`src/rtl/counter_step_ctrl.sv`:
```
// Turns debounced up/down button levels plus a clear request into one-cycle inc/dec/clr commands.
// Press-and-hold auto-repeat is built only when AUTO_REPEAT_EN is defined.
module counter_step_ctrl #(
  parameter int unsigned WIDTH         = 8,
  parameter int unsigned HOLD_CYCLES   = 50_000_000,
  parameter int unsigned REPEAT_CYCLES = 10_000_000,
  parameter bit          WRAP          = 1'b0
) (
  input  logic             clk,
  input  logic             reset,
  input  logic             up_level,
  input  logic             down_level,
  input  logic             clr_req,
  input  logic [WIDTH-1:0] count_in,
  output logic             inc,
  output logic             dec,
  output logic             clr,
  output logic             active,
  output logic [1:0]       state
);

  typedef enum logic [1:0] {
    StIdle    = 2'd0,
    StHold    = 2'd1,
    StRepeat  = 2'd2,
    StWaitRel = 2'd3
  } state_e;

  if (HOLD_CYCLES < 2 || REPEAT_CYCLES < 2) begin : gen_param_check
    $error("counter_step_ctrl: HOLD_CYCLES and REPEAT_CYCLES must be at least 2");
  end

  state_e state_q, state_d;
  logic   inc_q, inc_d;
  logic   dec_q, dec_d;
  logic   clr_q, clr_d;
  logic   active_q, active_d;

  // At the limits the step is dropped but the sequencing carries on unchanged.
  logic inc_ok, dec_ok;
  assign inc_ok = WRAP || !(&count_in);
  assign dec_ok = WRAP || (|count_in);

`ifdef AUTO_REPEAT_EN
  localparam int unsigned MaxCycles  = (HOLD_CYCLES > REPEAT_CYCLES) ? HOLD_CYCLES
                                                                      : REPEAT_CYCLES;
  localparam int unsigned TimerW     = (MaxCycles > 1) ? $clog2(MaxCycles) : 1;
  localparam logic [TimerW-1:0] HoldLoad   = TimerW'(HOLD_CYCLES - 1);
  localparam logic [TimerW-1:0] RepeatLoad = TimerW'(REPEAT_CYCLES - 1);

  logic [TimerW-1:0] timer_q, timer_d;
  logic              dir_q, dir_d;  // 0 = up, 1 = down
  logic              level_act;

  always_comb begin
    state_d   = state_q;
    inc_d     = 1'b0;
    dec_d     = 1'b0;
    clr_d     = 1'b0;
    timer_d   = timer_q;
    dir_d     = dir_q;
    level_act = dir_q ? down_level : up_level;

    if (clr_req) begin
      clr_d   = 1'b1;
      timer_d = '0;
      state_d = (up_level || down_level) ? StWaitRel : StIdle;
    end else begin
      unique case (state_q)
        StIdle: begin
          if (up_level && down_level) begin
            state_d = StWaitRel;
          end else if (up_level) begin
            inc_d   = inc_ok;
            dir_d   = 1'b0;
            timer_d = HoldLoad;
            state_d = StHold;
          end else if (down_level) begin
            dec_d   = dec_ok;
            dir_d   = 1'b1;
            timer_d = HoldLoad;
            state_d = StHold;
          end
        end
        StHold, StRepeat: begin
          // The other button is ignored; only releasing the served one ends the press.
          if (!level_act) begin
            state_d = StIdle;
          end else if (timer_q != '0) begin
            timer_d = timer_q - TimerW'(1);
          end else begin
            inc_d   = !dir_q && inc_ok;
            dec_d   = dir_q && dec_ok;
            timer_d = RepeatLoad;
            state_d = StRepeat;
          end
        end
        StWaitRel: begin
          if (!up_level && !down_level) state_d = StIdle;
        end
        default: state_d = StWaitRel;
      endcase
    end

    active_d = (state_d == StHold) || (state_d == StRepeat);
  end

  always_ff @(posedge clk) begin
    if (reset) begin
      timer_q <= '0;
      dir_q   <= 1'b0;
    end else begin
      timer_q <= timer_d;
      dir_q   <= dir_d;
    end
  end
`else
  always_comb begin
    state_d  = state_q;
    inc_d    = 1'b0;
    dec_d    = 1'b0;
    clr_d    = 1'b0;
    active_d = 1'b0;

    if (clr_req) begin
      clr_d   = 1'b1;
      state_d = (up_level || down_level) ? StWaitRel : StIdle;
    end else begin
      unique case (state_q)
        StIdle: begin
          if (up_level && down_level) begin
            state_d = StWaitRel;
          end else if (up_level) begin
            inc_d   = inc_ok;
            state_d = StWaitRel;
          end else if (down_level) begin
            dec_d   = dec_ok;
            state_d = StWaitRel;
          end
        end
        StWaitRel: begin
          if (!up_level && !down_level) state_d = StIdle;
        end
        default: state_d = StWaitRel;
      endcase
    end
  end
`endif

  always_ff @(posedge clk) begin
    if (reset) begin
      state_q  <= StWaitRel;
      inc_q    <= 1'b0;
      dec_q    <= 1'b0;
      clr_q    <= 1'b0;
      active_q <= 1'b0;
    end else begin
      state_q  <= state_d;
      inc_q    <= inc_d;
      dec_q    <= dec_d;
      clr_q    <= clr_d;
      active_q <= active_d;
    end
  end

  assign inc    = inc_q;
  assign dec    = dec_q;
  assign clr    = clr_q;
  assign active = active_q;
  assign state  = state_q;

endmodule

```
`config.mk`:
```
export PLATFORM = ihp-sg13g2
export DESIGN_NAME = counter_step_ctrl
export DESIGN_NICKNAME = d
export VERILOG_FILES = /design/src/rtl/counter_step_ctrl.sv
export SDC_FILE = /design/constraint.sdc
export NUM_CORES = 1
export LEC_CHECK = 0
export ABC_CLOCK_PERIOD_IN_PS = 800
export BUFFER_PORTS_ARGS = -buffer_cell sg13g2_buf_1
export CORE_AREA = 18 18 81 84
export DETAILED_ROUTE_END_ITERATION = 10
export DIE_AREA = 0 0 99 102
export PLACE_DENSITY = 0.3
export SLEW_MARGIN = 0
export SYNTH_ARGS = -nofsm -noshare
export SYNTH_HDL_FRONTEND = slang
export SYNTH_SLANG_ARGS = --single-unit
export TNS_END_PERCENT = 20
```
`constraint.sdc`:
```
create_clock -name clk -period 0.8 [get_ports clk]
set_clock_uncertainty 0.05 [all_clocks]
set_input_delay 0.04 -clock clk [delete_from_list [all_inputs] [get_ports clk]]
set_output_delay 0.04 -clock clk [all_outputs]
set_load 0.02 [all_outputs]
```
# Word-level counts from Yosys, hierarchy flattened
# Cells that the tools add are included.
dict set report word_totals {
  register_bits 5
  wordCells 30
}
dict set report classes {
  reduce_logical 12
  eq_ne 3
  n_mux 8
  bitwise 3
}
# op count
set ops {}
lappend ops {{$mux W2} 6}
lappend ops {{$reduce_and A8 Y1} 1}
lappend ops {{$reduce_or A8 Y1} 1}
lappend ops {{$reduce_or A6 Y1} 1}
lappend ops {{$ne A5 B5 Y1 const B} 1}
lappend ops {{$reduce_or A5 Y1} 1}
lappend ops {{$pmux W2 S2} 1}
lappend ops {{$logic_not A1 Y1} 3}
lappend ops {{$ne A3 B3 Y1 const B} 1}
lappend ops {{$not A1 Y1} 3}
lappend ops {{$eq A2 B2 Y1 const B} 1}
lappend ops {{$logic_and A1 B1 Y1} 2}
lappend ops {{$logic_not A2 Y1} 1}
lappend ops {{$reduce_and A2 Y1} 1}
lappend ops {{$logic_or A1 B1 Y1} 1}
lappend ops {{$mux W1} 1}

# Logic depth before layout (Yosys ltp)
dict set report depth {
  word_depth 5
  ltp_mapped 3
  mapped_depth_nobuf 3
}

# Least setup slack after synthesis
# No wires, ideal clock.
dict set report synth_path {
  path_kind {register to register}
  start {register state_q[0], in the netlist state[0]}
  end {register dec_q, in the netlist dec}
  stages_incl_launch_ff 3
  slack_ns 0.144
  n_path_buf 0
  arrival_time_ns 0.483
  required_time_ns 0.627
  path_cell_list {dfrbpq_1 -> or4_1 -> a21oi_1}
}
dict set report synth_via {
  elab_chain_len 3
}
# element line
set synth_rtl {}
lappend synth_rtl {{from (decl)} 33} ;# state_e state_q, state_d;
lappend synth_rtl {{from (signal assigned)} 152} ;# state_q <= StWaitRel;
lappend synth_rtl {{from (signal assigned)} 158} ;# state_q <= state_d;
lappend synth_rtl {{$logic_not A2 Y1} 129} ;# unique case (state_q)
lappend synth_rtl {{$not A1 Y1 (no line)} -}
lappend synth_rtl {{$reduce_or A6 Y1 (no line)} -}
lappend synth_rtl {{to (signal assigned)} 154} ;# dec_q <= 1'b0;
lappend synth_rtl {{to (signal assigned)} 160} ;# dec_q <= dec_d;
lappend synth_rtl {{to (decl)} 35} ;# logic dec_q, dec_d;
# No other way between the ends.
# A chain may end at the register's enable or synchronous reset.

# Worst setup path after layout
# Same ends and word-level chain as after synthesis.

==> qor.csv <==
metric;value;unit
run_status;finished, final reports clean;
wl_metal4;0;microns
clock.fmax;1590;MHz
min_from;reset;
finalNetCount;57;
finalCritPeriodShare;0.784;
drive_gt1_frac;0.0714;
yosys.area.top_type;dfrbpq_1;
cts_max_path_buffers;2;
wl_metal2;611;microns
power.density;854;nW/um^2
ant_nets;0;
die_area;10100;sq um
grt-ovfl-total;0;
syn_inst;21;
whs_endpoint;clr$_SDFF_PP0_;
leakage;217;nW
final-instance-count-excl-fill;42;
post_cts_resized;0;
cts_sinks;4;
peakVddDrop;1.87;mV
drt_pass1_iterations;2;
diodes;0;
synth_seq_area_share;0.557;
reg2reg_to;dec$_SDFF_PP0_;
die_w;99;microns
r2r_start;state[0]$_SDFFE_PP1P_;
min_path_type;in -> reg;
worst_pin_slew;0.153;ns
swShare;0.175;
ys_ff_latch;4;
wirelength;1010;microns
wl_metal3;398;microns
pin_count;19;
hold-path-cell-count;2;
yosysWarnings;1;
setup_viol;0;
place_area;483;sq um
setup_tns;0;ns
synthToLayoutAreaGrowth;44.8;%
synth.avg_cell_area;16.8;sq um
dp_hpwl;924;microns
wl_per_cell;24.0;microns
start_util;0.0878;
max_slew_margin;0.939;
die_y;102;microns
endpoint_kind;register;
htreeDepth;1;
layout_commonest_cell;buf_1;
required;0.77;ns
tap_cells;0;
synth_top_cell_area_share;0.557;
clock-root-buffer;buf_2;
grt_pass1_vias;236;
drv_fanout;0;
cts_setup_buffers;0;
path_clk_slew;0.03;ns
power_frac_clock;0.290;
sequentialPowerShare;0.623;
grt_usage;0.0165;
ff2ff_path_depth;2;
drc;0;
grt_max_degree;5;
cts_tree;built;
vias;194;
ys_types;12;
place.gp.congestion;0.497;
layout.cells.most_common_list;buf_1, dfrbpq_1, tiehi, nor4_1, buf_2;
final_area;510;sq um
highest_layer;Metal3;
critPathArrivalTime;0.59;ns
syn_area;352;sq um
coreArea;4010;sq um
drv_slew;0;
antenna_found_initial;0;
dp.cells;39;
drt_iter0_markers;10;
cts_buffers;3;
cap_violations;0;
p_switching;0.0760;mW
rsz0062_at_grt;no;
ctsHoldBuffers;0;
combPwrFrac;0.087;
worstPathMaxFanout;4;
hold_violations;0;
core.rowCount;17;
critical_path_class;reg -> reg;
finalCriticalPeriod;0.627;ns
clk_latency;0.14;ns
viasPerCell;4.62;
internal_power;0.359;mW
io_buffers;17;
r2r_slack;0.17;ns
synthTopCellsByArea;dfrbpq_1, nor4_1, nand4_1;
grt_pass1_wl;1540;microns
startpoint_type;register;
flip-flops by register name (all words and copies together), names as in the netlist:
signal  count
dec         1
inc         1
state       1
clr         1
how the worst max path moves through the flow:
stage,endpoint,from,cells after the start
after floorplan,dec$_SDFF_PP0_,state[0]$_SDFFE_PP1P_,2
after global placement,dec$_SDFF_PP0_,state[0]$_SDFFE_PP1P_,2
after detailed placement,dec$_SDFF_PP0_,state[0]$_SDFFE_PP1P_,2
after CTS,dec$_SDFF_PP0_,state[0]$_SDFFE_PP1P_,2
after global routing,dec$_SDFF_PP0_,state[0]$_SDFFE_PP1P_,2
final,dec$_SDFF_PP0_,state[0]$_SDFFE_PP1P_,2
cell usage after synthesis (all sizes together):
cell type / count
nor2b: 1
nand2b: 2
nand4: 2
nor4: 3
nand2: 1
dfrbpq: 4
nor2: 2
or4: 1
tiehi: 1
tielo: 1
a21oi: 1
buf: 2
kinds of logic after synthesis:
family                 synth area share
other                            0.0412
AND/OR/NAND/NOR                   0.335
flip-flops                        0.557
buffers and inverters            0.0412
AO/OA/AOI/OAI                    0.0258
worst max-delay path, cell delays in order, from the launching register on:
cell      delay [ns]
dfrbpq_1        0.19
or4_1           0.21
a21oi_1         0.06
stage by stage:
stage          total power, mW   util  hold WS [ns]  worst slack [ns]
4_1_cts                  0.443  0.127       0.00913             0.160
3_5_place_dp             0.312  0.120         0.156             0.171
6_report                 0.436  0.127       0.00586             0.173
3_3_place_gp             0.312  0.120         0.157             0.189
5_1_grt                  0.465  0.127        0.0177             0.146
2_1_floorplan            0.290      -        0.0428             0.144
power by group through the flow:
stage	combinational, mW	sequential (mW)	clock, mW
floorplan	0.0134	0.277	0
global placement	0.0386	0.274	0
detailed placement	0.0386	0.274	0
CTS	0.0386	0.271	0.133
global route	0.0442	0.271	0.150
finish	0.0379	0.271	0.126
area by class of cell:
cell class	instances	area, sq um
fillers	312	3500
flip-flops and latches	4	196
multi-input cells	13	127
repair buffers	17	123
tie cells	5	36.3
clock buffers	3	27.2
metal layers:
| metal | GRT usage | up-vias |
|---|---|---|
| Metal1 | - | 114 |
| Metal2 | 0.0475 | 80 |
| Metal4 | 0 | 0 |
| Metal5 | 0 | - |
| Metal3 | 0.0212 | 0 |
Note: power is estimated with default switching activity, not from simulation.
